`config.mk`:
```
export PLATFORM = ihp-sg13g2
export DESIGN_NAME = mmio_address_router
export DESIGN_NICKNAME = d
export VERILOG_FILES = /design/src/rtl/mmio_address_router.sv
export SDC_FILE = /design/constraint.sdc
export NUM_CORES = 1
export LEC_CHECK = 0
export ABC_AREA = 0
export BUFFER_PORTS_ARGS = -buffer_cell sg13g2_buf_2
export CAP_MARGIN = 5
export CORE_AREA = 20 20 154 157
export DETAILED_ROUTE_END_ITERATION = 10
export DIE_AREA = 0 0 174 177
export HOLD_SLACK_MARGIN = 0.03
export PLACE_DENSITY = 0.7
export SYNTH_ARGS = -nofsm -noshare
export SYNTH_HDL_FRONTEND = slang
export SYNTH_SLANG_ARGS = --single-unit
```
`constraint.sdc`:
```
create_clock -name clk -period 1.1 [get_ports clk]
set_clock_uncertainty 0.15 [all_clocks]
set_input_delay 0.11 -clock clk [delete_from_list [all_inputs] [get_ports clk]]
set_output_delay 0.11 -clock clk [all_outputs]
set_load 0.1 [all_outputs]
```
`src/rtl/mmio_address_router.sv`:
```
// rtl/mmio_address_router.sv - base/mask MMIO router with latched read steering, error response and read timeout
module mmio_address_router #(
    parameter int                                  NUM_SLAVES     = 4,
    parameter int                                  ADDR_WIDTH     = 32,
    parameter int                                  DATA_WIDTH     = 32,
    parameter logic [NUM_SLAVES*ADDR_WIDTH-1:0]    REGION_BASE    = '0,
    parameter logic [NUM_SLAVES*ADDR_WIDTH-1:0]    REGION_MASK    = '0,
    parameter int                                  DEFAULT_SLAVE  = NUM_SLAVES - 1,
    parameter logic [DATA_WIDTH-1:0]               ERR_DATA       = DATA_WIDTH'(32'hDEADBEEF),
    parameter int                                  TIMEOUT_CYCLES = 1024
) (
    input  logic                               clk,
    input  logic                               rst_n,
    input  logic                               m_cmd_start,
    input  logic                               m_cmd_write,
    output logic                               m_cmd_ready,
    input  logic [ADDR_WIDTH-1:0]              m_addr,
    input  logic [DATA_WIDTH-1:0]              m_wdata,
    output logic [DATA_WIDTH-1:0]              m_rdata,
    output logic                               m_rdata_valid,
    output logic                               m_err,
    output logic [NUM_SLAVES-1:0]              s_cmd_start,
    output logic [NUM_SLAVES-1:0]              s_cmd_write,
    input  logic [NUM_SLAVES-1:0]              s_cmd_ready,
    output logic [NUM_SLAVES*ADDR_WIDTH-1:0]   s_addr,
    output logic [NUM_SLAVES*DATA_WIDTH-1:0]   s_wdata,
    input  logic [NUM_SLAVES*DATA_WIDTH-1:0]   s_rdata,
    input  logic [NUM_SLAVES-1:0]              s_rdata_valid
);

    localparam int SW = (NUM_SLAVES > 1) ? $clog2(NUM_SLAVES) : 1;
    localparam int CW = (TIMEOUT_CYCLES > 1) ? $clog2(TIMEOUT_CYCLES) : 1;
    localparam bit LP_HAS_DEFAULT = (DEFAULT_SLAVE < NUM_SLAVES);
    localparam logic [SW-1:0] LP_DEF_SEL = SW'(LP_HAS_DEFAULT ? DEFAULT_SLAVE : 0);
    localparam logic [CW-1:0] LP_LAST = CW'((TIMEOUT_CYCLES > 0) ? TIMEOUT_CYCLES - 1 : 0);
    localparam bit LP_TIMEOUT_ON = (TIMEOUT_CYCLES > 0);

    typedef enum logic [1:0] {
        ST_IDLE     = 2'd0,
        ST_RD_WAIT  = 2'd1,
        ST_ERR_RESP = 2'd2
    } state_t;

    state_t                 r_state;
    logic [SW-1:0]          r_sel;
    logic [CW-1:0]          r_cnt;
    logic                   r_werr;

    logic [NUM_SLAVES-1:0]  w_hit;
    logic                   w_found;
    logic [SW-1:0]          w_hit_sel;
    logic                   w_default;
    logic                   w_routed;
    logic [SW-1:0]          w_sel;
    logic                   w_sel_ready;
    logic                   w_lat_valid;
    logic [DATA_WIDTH-1:0]  w_lat_data;
    logic                   w_expire;
    logic                   w_rd_err;
    logic                   w_accept;

    // Per-region hit, offset address and write-data broadcast
    genvar g;
    generate
        for (g = 0; g < NUM_SLAVES; g++) begin : g_region
            assign w_hit[g] = (m_addr & REGION_MASK[g*ADDR_WIDTH +: ADDR_WIDTH])
                              == REGION_BASE[g*ADDR_WIDTH +: ADDR_WIDTH];
            // The default route carries the raw address; a real hit carries the region offset
            assign s_addr[g*ADDR_WIDTH +: ADDR_WIDTH] =
                (w_default && (w_sel == SW'(g))) ? m_addr
                                                 : m_addr - REGION_BASE[g*ADDR_WIDTH +: ADDR_WIDTH];
            assign s_wdata[g*DATA_WIDTH +: DATA_WIDTH] = m_wdata;
        end
    endgenerate

    // Priority decode: lowest hit index wins
    always_comb begin
        w_found   = 1'b0;
        w_hit_sel = '0;
        for (int i = 0; i < NUM_SLAVES; i++) begin
            if (!w_found && w_hit[i]) begin
                w_found   = 1'b1;
                w_hit_sel = SW'(i);
            end
        end
    end

    assign w_default = !w_found && LP_HAS_DEFAULT;
    assign w_routed  = w_found || w_default;
    assign w_sel     = w_found ? w_hit_sel : LP_DEF_SEL;
    assign w_expire  = LP_TIMEOUT_ON && (r_cnt == LP_LAST);
    assign w_accept  = m_cmd_start && m_cmd_ready;

    // Pick ready of the decoded slave and read response of the latched slave
    always_comb begin
        w_sel_ready = 1'b0;
        w_lat_valid = 1'b0;
        w_lat_data  = '0;
        for (int i = 0; i < NUM_SLAVES; i++) begin
            if (w_sel == SW'(i)) begin
                w_sel_ready = s_cmd_ready[i];
            end
            if (r_sel == SW'(i)) begin
                w_lat_valid = s_rdata_valid[i];
                w_lat_data  = s_rdata[i*DATA_WIDTH +: DATA_WIDTH];
            end
        end
    end

    // Command steering and read response; everything is held at 0 while in reset
    always_comb begin
        s_cmd_start   = '0;
        s_cmd_write   = '0;
        m_cmd_ready   = 1'b0;
        m_rdata       = '0;
        m_rdata_valid = 1'b0;
        w_rd_err      = 1'b0;
        if (rst_n) begin
            case (r_state)
                ST_IDLE: begin
                    if (w_routed) begin
                        for (int i = 0; i < NUM_SLAVES; i++) begin
                            if (w_sel == SW'(i)) begin
                                s_cmd_start[i] = m_cmd_start;
                                s_cmd_write[i] = m_cmd_write;
                            end
                        end
                        m_cmd_ready = w_sel_ready;
                    end else begin
                        m_cmd_ready = 1'b1;
                    end
                end
                ST_RD_WAIT: begin
                    // A real response in the expiry cycle beats the timeout
                    if (w_lat_valid) begin
                        m_rdata_valid = 1'b1;
                        m_rdata       = w_lat_data;
                    end else if (w_expire) begin
                        m_rdata_valid = 1'b1;
                        m_rdata       = ERR_DATA;
                        w_rd_err      = 1'b1;
                    end
                end
                ST_ERR_RESP: begin
                    m_rdata_valid = 1'b1;
                    m_rdata       = ERR_DATA;
                    w_rd_err      = 1'b1;
                end
                default: begin
                end
            endcase
        end
    end

    assign m_err = rst_n && (w_rd_err || r_werr);

    // Read-tracking FSM: latch target on accept, count wait cycles, return to IDLE on completion
    always_ff @(posedge clk) begin
        if (!rst_n) begin
            r_state <= ST_IDLE;
            r_sel   <= '0;
            r_cnt   <= '0;
            r_werr  <= 1'b0;
        end else begin
            r_werr <= 1'b0;
            case (r_state)
                ST_IDLE: begin
                    if (w_accept) begin
                        if (w_routed) begin
                            if (!m_cmd_write) begin
                                r_sel   <= w_sel;
                                r_cnt   <= '0;
                                r_state <= ST_RD_WAIT;
                            end
                        end else if (m_cmd_write) begin
                            r_werr <= 1'b1;
                        end else begin
                            r_state <= ST_ERR_RESP;
                        end
                    end
                end
                ST_RD_WAIT: begin
                    if (w_lat_valid || w_expire) begin
                        r_state <= ST_IDLE;
                    end else begin
                        r_cnt <= r_cnt + CW'(1);
                    end
                end
                ST_ERR_RESP: begin
                    r_state <= ST_IDLE;
                end
                default: begin
                    r_state <= ST_IDLE;
                end
            endcase
        end
    end

endmodule

```
==> flow_summary.ini, run 1 <==
[floorplan]
core.rowCount = 35
io_pins = 503
start_util = 0.221
core_um2 = 17700
die_h_um = 177
floorplan.die.width_um = 174
die_area_um2 = 30800
n_tap_cell = 0

[timing]
fin_ws_ns = -0.333
slew_viol_final = 0
tightest_slew_ns = 0.214
finalSetupViolations = 45
fmax_mhz = 698
maxSlewHeadroom = 0.914
period_share = 1.30
drv_fanout = 0
rsz0062_at_grt = true
hold_violations = 0
min_period_ns = 1.43

[setup_path]
crit_path_top_delay_cell = dfrbpq_2
arrival_ns = 1.17
crit_family = buffers and inverters
worst_setup_path_start_kind = flop
cpPeakStageDelay_ns = 0.19
critPathKind = flop to primary output
cp_num_buf_inv = 3
worstSetupEndpointType = primary output
cp_data_required_time_ns = 0.84
crit_chain = nand4_1, nor3_2, o21ai_1, buf_4, buf_16, a21oi_2, buf_16
crit_top_cell = buf_16
crit_fanout = 8

[clock_tree]
cts_root_buf = buf_4
worstSkewPairLatency_ns = 0.17
cts_buffers = 3
cts.clk_slew.worst_paths_ns = 0.04
cts_max_path_buffers = 2
cts_sinks = 11
h-tree-depth = 1
cts_tree = done

[synth]
yosysMostFrequentCell = buf_1
yosys_warnings = 1
ys_seq_elements = 11
syn_area_um2 = 3900
synth-seq-area-share = 0.138
syn_inst = 417
synth_ff_type = dfrbpq_1
synth_cell_types = 27
synthTopCellsByCount = buf_1 (266), inv_1 (27), a21oi_2 (20)
synth_area_leaders = buf_1 (49%), dfrbpq_1 (14%), a21oi_2 (7.4%)
synthDominantCellAreaShare = 0.494
synth.avg_cell_area_um2 = 9.36
synth_top_cell_by_area = buf_1

[run_status]
status = complete, but fails checks
violations = negative setup slack

[global_route]
grt_pass1_vias = 1657
grt_antenna_before_repair = 0
grt_pass1_wl_um = 13400
grt_overflow = 0
grt_max_degree = 9
grt_usage = 0.0401

[routing]
wire_per_inst_um = 34.2
postRouteAntennaNets = 0
vias_per_cell = 5.59
vias = 1571
remaining_drc_errors = 0
drtIter0Drc = 135
drtPass1Iterations = 4
routed_wl_um = 9610

[final_layout]
syn2layout_area_growth_pct = 13.3
antenna_cells = 0
drive_above_1_share = 0.480
fillers = 1209
nets = 486

[min_path]
hold_class = input pin to primary output

[power]
total_power_mw = 1.06
p_leak_nw = 889
power.density_nw_per_um2 = 239
vdd.ir_drop.worst_mv = 3.33

[placed_design]
dp_worst_setup_slack_ns = -0.185
io_buffers = 74
dp_hpwl_um = 8660
place_congestion = 0.546

[flow_run]
maxCapViolCount = 0
-- metrics by stage --
| stage | utilization | setup TNS, ns | hold WS [ns] | cell area (um2) | cells |
|---|---|---|---|---|---|
| 2_1_floorplan | - | -6.79 | 0.122 | 4070 | 432 |
| 3_3_place_gp | 0.241 | -4.47 | 0.0708 | 4250 | 270 |
| 3_5_place_dp | 0.241 | -5.47 | 0.0708 | 4250 | 270 |
| 4_1_cts | 0.249 | -11.57 | 0.0708 | 4390 | 279 |
| 5_1_grt | 0.251 | -15.09 | 0.0716 | 4420 | 281 |
| 6_report | 0.251 | -10.80 | 0.0702 | 4420 | 281 |
-- cell usage in the layout, fill, tap and decap left out, drive strengths merged --
master | netlist | layout
nand4 | 6 | 6
and2 | 17 | 17
a22oi | 1 | 1
nand3 | 1 | 1
nor2b | 3 | 3
tiehi | 1 | 11
nor2 | 6 | 6
o21ai | 11 | 11
and4 | 1 | 1
nand2b | 5 | 5
inv | 27 | 28
or4 | 1 | 1
buf | 273 | 120
nand3b | 3 | 3
or3 | 1 | 1
xor2 | 2 | 2
nor3 | 5 | 5
dfrbpq | 11 | 11
dlygate4sd3 | 0 | 1
a21oi | 32 | 32
nand2 | 3 | 3
tielo | 1 | 6
a21o | 6 | 6
-- state kept, by name, summed over array words and instances (netlist names) --
signal   count
r_cnt       10
r_state      1
-- power by group --
| group | total [mW] | internal [mW] | switching, mW |
|---|---|---|---|
| sequential | 0.551 | 0.549 | 0.00215 |
| clock | 0.202 | 0.103 | 0.0977 |
| combinational | 0.303 | 0.120 | 0.183 |
-- layer usage --
layer | routed length (um) | track usage | up-vias
Metal5 | 0 | 0 | -
Metal2 | 4700 | 0.0892 | 745
Metal4 | 331 | 0.00553 | 0
Metal1 | - | - | 754
Metal3 | 4570 | 0.0688 | 72
-- repair_timing --
action                                 CTS  global route
gates cloned                             0             0
resized for setup                        7             4
hold buffers                             1             0
endpoints found under the hold margin    1             0
setup endpoints to repair               45            46
setup buffers                            4             2
pin swaps                               13            10
-- layout make-up --
| cell class | instances | area (um2) | area share |
|---|---|---|---|
| flip-flops and latches | 11 | 550 | 0.124 |
| clock buffers | 3 | 43.5 | 0.00984 |
| inverters | 27 | 152 | 0.0345 |
| clock inverters | 1 | 5.44 | 0.00123 |
| repair buffers | 118 | 2380 | 0.538 |
| multi-input cells | 104 | 1170 | 0.264 |
| tie cells | 17 | 123 | 0.0279 |
-- worst reg2reg max path, stage delays in order (launching register included) --
cell,delay [ns]
dfrbpq_1,0.19
nand4_1,0.17
buf_1,0.11
or3_1,0.19
buf_2,0.10
buf_2,0.07
a21oi_2,0.11
a21o_1,0.14
-- final timing paths --
| check | start | end | slack [ns] | cells past startpoint |
|---|---|---|---|---|
| worst max-delay path | r_cnt[3] | m_rdata[16] | -0.33 | 7 |
| worst min-delay path | m_addr[24] | s_addr[120] | 0.07 | 0 |
| worst max register to register | r_cnt[7] | r_cnt[3] | -0.26 | 7 |
| worst min register to register | r_cnt[9] | r_cnt[9] | 0.24 | 2 |
-- cells by family after synthesis --
logic type / share of synthesized area
buffers and inverters: 0.572
and+or+nand+nor: 0.128
AOI/OAI and AO/OA: 0.150
DFF: 0.138
xor gates and xnor gates: 0.00744
other: 0.00372
Power figures use the tool's default switching activity.
==> run 2: changes to the inputs <==
Settings changed: SETUP_SLACK_MARGIN from default to 0.3.
==> run 2 against run 1 <==
Net effect:
- the run still ends with negative setup slack unresolved
- first-iteration DRC count shrank 39%
- die area is the same
- via count grew 3.8%
- total power grew 0.97%
- sequential share of layout area shrank 0.47 points
- design area grew 3.6%
- routed wire length grew 6.4%
- register-to-register slack lost 0.12 ns
- maximum frequency shrank 4.2%
- flip-flop and latch count is the same
- critical endpoint is now m_rdata[30]
==> flow_summary.ini, run 2 (synthesis gave the netlist of run 1 again) <==
[power]
p_sw_mw = 0.279
seq_power_share = 0.517
p_int_mw = 0.786
pwr-share-comb = 0.300
p_clk_frac = 0.183
p_leak_nw = 881
total_power_mw = 1.07
vdd.ir_drop.worst_mv = 7.77
switching_share = 0.262
power.density_nw_per_um2 = 233

[clock_tree]
cts_buffers = 3
cts_tree = done
cts_sinks = 11
cts_max_path_buffers = 2
cts_root_buf = buf_4
h-tree-depth = 1
cts.clk_slew.worst_paths_ns = 0.04
worstSkewPairLatency_ns = 0.17

[min_path]
hold_class = input pin to primary output

[setup_path]
crit_path_top_delay_cell = dfrbpq_2
critPathKind = flop to primary output
worst_r2r_endpoint = r_cnt[6]
crit_end = m_rdata[30]
cpPeakStageDelay_ns = 0.19
reg2reg_slack_ns = -0.38
r2r_cells = 11
worst_setup_path_start_kind = flop
worstSetupEndpointType = primary output
cp_num_buf_inv = 3
arrival_ns = 1.23
path_depth = 7
crit_family = buffers and inverters
crit_chain = nand4_1, nor3_2, o21ai_1, buf_4, buf_8, a21oi_2, buf_16
cp_data_required_time_ns = 0.84
crit_fanout = 8
reg2reg_from = r_cnt[3]
crit_start = r_cnt[3]

[final_layout]
antenna_cells = 0
drive_above_1_share = 0.530
final_area_um2 = 4580
largest-register = r_cnt
final_util = 0.260
reg.largest.list = r_cnt x10, r_state x1
largest_register_ffs = 10
multiInputGateArea_um2 = 1220
fillers = 1203
nets = 488
final_cells = 283
final_common_cell = buf_2
syn2layout_area_growth_pct = 17.4
regArea_um2 = 548
mostFrequentLayoutCells = buf_2 (44), buf_16 (37), buf_1 (30)

[routing]
wire_per_inst_um = 36.1
drtPass1Iterations = 5
drtIter0Drc = 82
vias = 1631
remaining_drc_errors = 0
postRouteAntennaNets = 0
vias_per_cell = 5.76
routed_wl_um = 10200

[timing]
hold_violations = 0
maxSlewHeadroom = 0.917
finalSetupTns_ns = -13.85
fmax_mhz = 669
tightest_slew_ns = 0.208
drv_fanout = 0
slew_viol_final = 0
rsz0062_at_grt = true
finalSetupViolations = 45
hold_ws_ns = 0.0702
min_period_ns = 1.49
fin_ws_ns = -0.395
period_share = 1.36

[floorplan]
core.rowCount = 35
die_area_um2 = 30800
start_util = 0.221
core_um2 = 17700
floorplan.die.width_um = 174
io_pins = 503
n_tap_cell = 0
die_h_um = 177

[global_route]
grt_pass1_wl_um = 14300
grt_pass1_vias = 1687
grt_antenna_before_repair = 0
grt_max_degree = 9
grt_usage = 0.0430
grt_overflow = 0

[placed_design]
place_congestion = 0.546
dp_hpwl_um = 8910
dp_worst_setup_slack_ns = -0.204
dpl-instance-area_um2 = 4290
io_buffers = 74
place_inst = 271

[flow_run]
maxCapViolCount = 0

[run_status]
status = complete, but fails checks
violations = negative setup slack
run 2: cell types whose count changed in the layout (fill, tap and decap cells not counted), sizes merged:
| cell | change |
|---|---|
| buf | +3 |
| dlygate4sd3 | -1 |
run 2: layer usage:
metal / part of all wire / GRT usage / wire length [um]
Metal2: 0.51 / 0.100 / 5210
Metal3: 0.43 / 0.0665 / 4390
Metal4: 0.060 / 0.0105 / 610
Metal5: 0.00069 / 0 / 7
run 2: power by group through the flow:
stage	Sequential, mW	Combinational, mW	Clock, mW
detailed placement	0.558	0.305	0
global route	0.551	0.339	0.217
global placement	0.558	0.302	0
finish	0.551	0.320	0.195
CTS	0.551	0.321	0.199
floorplan	0.560	1.99	0
run 2: worst min path at each step:
stage                            from     endpoint  slack [ns]  cells after the start
after global placement    m_wdata[17]  s_wdata[81]        0.07                      0
final                      m_wdata[0]  s_wdata[64]        0.07                      0
after CTS                 m_wdata[17]  s_wdata[81]        0.07                      0
after global routing       m_addr[17]   s_addr[81]        0.07                      0
after floorplan              r_cnt[9]     r_cnt[9]        0.12                      1
after detailed placement  m_wdata[17]  s_wdata[81]        0.07                      0
run 2: timing repair:
action,4_1_cts,5_1_grt
setup endpoints to repair,48,48
pin swaps,16,5
cloned,0,0
hold buffers,0,0
gates resized for setup,15,9
setup buffers,6,2
run 2: layout make-up:
| type | instances | area share |
|---|---|---|
| timing repair buffer | 120 | 0.545 |
| multi-input combinational | 104 | 0.266 |
| sequential | 11 | 0.120 |
| inverter | 27 | 0.0321 |
| tie | 17 | 0.0269 |
| clock buffer | 3 | 0.00950 |
| clock inverter | 1 | 0.00119 |
==> run 3: changes to the inputs <==
Settings changed: ABC_AREA 0 to 1, BUFFER_PORTS_ARGS -buffer_cell sg13g2_buf_2 to -buffer_cell sg13g2_buf_1, CORE_AREA 20 20 154 157 to 20 20 152 155, DIE_AREA 0 0 174 177 to 0 0 172 175, PLACE_DENSITY 0.7 to 0.71.
==> run 3 against run 2 <==
Net effect:
- the run still ends with negative setup slack unresolved
- design area decreased by 17%
- cell count increased by 6.7%
- die area decreased by 2.3%
- synthesized cell count increased by 1.2%
- non-clock buffer count increased by 11
- highest routed layer is now Metal4
- synthesized area decreased by 2.9%
- largest power group unchanged
- routed wire length decreased by 13%
- critical endpoint is now m_rdata[16]
- sequential share of layout area increased by 2.3 points
==> flow_summary.ini, run 3 <==
[run_status]
status = complete, but fails checks
violations = negative setup slack

[setup_path]
crit_path_top_delay_cell = dfrbpq_2
cpPeakStageDelay_ns = 0.22
path_depth = 10
crit_fanout = 6
reg2reg_from = r_cnt[2]
cp_data_required_time_ns = 0.84
crit_family = simple AND/OR/NAND/NOR gates
critPathKind = flop to primary output
cp_num_buf_inv = 3
worstSetupEndpointType = primary output
crit_chain = inv_8, nor3_2, nand3_1, nor3_2, nand3_1, nand2_1, nand2_2, buf_4, a21oi_2, buf_8
r2r_cells = 16
worst_r2r_endpoint = r_cnt[7]
worst_setup_path_start_kind = flop
reg2reg_slack_ns = -0.53
arrival_ns = 1.37

[synth]
synth_xor_area_frac = 0
synth_area_leaders = buf_1 (51%), dfrbpq_1 (14%), a21oi_2 (7.3%)
synth_mux_area_frac = 0
synth_top_cell_by_area = buf_1
syn_area_um2 = 3790
synth.avg_cell_area_um2 = 8.98
synth_comb_area_leader = buffers and inverters
ys_seq_elements = 11
yosysMostFrequentCell = buf_1
synth_cell_types = 19
synthTopCellsByCount = buf_1 (266), inv_1 (38), a21oi_2 (19)
syn_inst = 422
synth-seq-area-share = 0.142
synth_compound_area_frac = 0.109
yosys_warnings = 1
synthDominantCellAreaShare = 0.509
yosys.area_share.simple = 0.152
synth_ff_type = dfrbpq_1

[final_layout]
largest-register = r_cnt
final_cells = 302
fillers = 1254
drive_above_1_share = 0.401
nets = 507
largest_register_ffs = 10
syn2layout_area_growth_pct = 0.910
mostFrequentLayoutCells = buf_1 (74), buf_8 (43), inv_1 (36)
reg.largest.list = r_cnt x10, r_state x1
multiInputGateArea_um2 = 1120
final_common_cell = buf_1
regArea_um2 = 546
antenna_cells = 0

[clock_tree]
cts_buffers = 3
worstSkewPairLatency_ns = 0.17
cts_root_buf = buf_4
postCtsHoldBufs = 0
cts_sinks = 11
cts.clk_slew.worst_paths_ns = 0.04
cts_max_path_buffers = 2
h-tree-depth = 1
cts_tree = done

[power]
vdd.ir_drop.worst_mv = 2.10
p_sw_mw = 0.245
p_leak_nw = 881
seq_power_share = 0.550
p_int_mw = 0.739
power.density_nw_per_um2 = 258
p_clk_frac = 0.194
switching_share = 0.249
pwr-share-comb = 0.256

[timing]
min_period_ns = 1.63
fmax_mhz = 614
finalSetupViolations = 46
slew_viol_final = 0
rsz0062_at_grt = true
hold_violations = 0
maxSlewHeadroom = 0.921
finalSetupTns_ns = -17.96
period_share = 1.48
tightest_slew_ns = 0.199
drv_fanout = 0
fin_ws_ns = -0.528

[min_path]
hold_start = m_addr[5]
hold_class = input pin to primary output
hold_end = s_addr[5]
hold_depth = 0

[placed_design]
place_congestion = 0.478
dp_hpwl_um = 7760
place_inst = 283
io_buffers = 74

[routing]
wire_per_inst_um = 29.3
remaining_drc_errors = 0
routed_wl_um = 8850
drt-metal2-wl_um = 4640
vias = 1544
drtPass1Iterations = 4
drtIter0Drc = 60
wl_metal3_um = 3900
dr_wl_metal4_um = 312
vias_per_cell = 5.11
postRouteAntennaNets = 0

[floorplan]
floorplan.die.width_um = 172
die_area_um2 = 30100
die_h_um = 175
io_pins = 503
start_util = 0.218
core_um2 = 17400
core.rowCount = 35
n_tap_cell = 0

[global_route]
grt_antenna_before_repair = 0
grt_pass1_vias = 1643
grt_usage = 0.0382
grt_max_degree = 9
grt_pass1_wl_um = 12600
grt_overflow = 0

[flow_run]
maxCapViolCount = 0
==> run 3: changes by cell type after synthesis, sizes merged, moves of 6 or more <==
cell / before / now
nand2: 3 / 19
and2: 17 / 2
inv: 27 / 39
nand3: 1 / 12
o21ai: 11 / 0
nor3: 5 / 12
a21o: 6 / 0
==> run 3: metal layers <==
layer | share of wire | vias to the layer above | GRT usage
Metal3 | 0.44 | 57 | 0.0619
Metal5 | 0 | - | 0
Metal1 | - | 775 | -
Metal4 | 0.035 | 0 | 0.00342
Metal2 | 0.52 | 712 | 0.0905
==> run 3: final cells by class <==
class / count / share of cell area
clock buffer: 3 / 0.0114
inverter: 39 / 0.0621
multi-input combinational: 100 / 0.293
clock inverter: 1 / 0.00142
timing repair buffer: 131 / 0.457
tie: 17 / 0.0323
sequential: 11 / 0.143
==> run 3: worst max path at each step <==
stage / startpoint / endpoint / slack (ns)
after floorplan: r_cnt[2] / m_rdata[10] / -0.61
after global placement: r_cnt[2] / m_rdata[15] / -0.28
after detailed placement: r_cnt[2] / r_cnt[6] / -0.31
after CTS: r_cnt[2] / m_rdata[15] / -0.51
after global routing: r_cnt[1] / m_rdata[16] / -0.68
final: r_cnt[2] / m_rdata[16] / -0.53
==> run 3: through the flow <==
stage	worst slack (ns)	area (um2)	hold slack, ns	power (mW)	util
6_report	-0.528	3820	0.0702	0.985	0.220
5_1_grt	-0.681	3820	0.0715	1.03	0.220
4_1_cts	-0.513	3720	0.0708	0.992	0.214
3_5_place_dp	-0.309	3540	0.0708	0.787	0.203
3_3_place_gp	-0.281	3540	0.0708	0.786	0.203
2_1_floorplan	-0.607	4020	0.0456	2.52	-
==> run 3: repair_timing <==
item	in CTS	in global routing
gates cloned	0	0
resized for setup	9	12
setup buffers	8	7
pin swaps	2	8
endpoints found under the setup margin	48	48
==> run 3: power groups by stage <==
stage	Clock, mW	Sequential [mW]	Combinational [mW]
after CTS	0.198	0.542	0.253
after global placement	0	0.549	0.237
after detailed placement	0	0.549	0.239
final	0.191	0.542	0.252
after global routing	0.218	0.541	0.270
after floorplan	0	0.549	1.97
==> run 3: cell families (layout without fill, tap and decap cells) <==
group	count (synthesis)	after routing
other	2	17
flip-flops	11	11
buffers and inverters	309	174
AND/OR/NAND/NOR	66	66
AO/OA/AOI/OAI	34	34
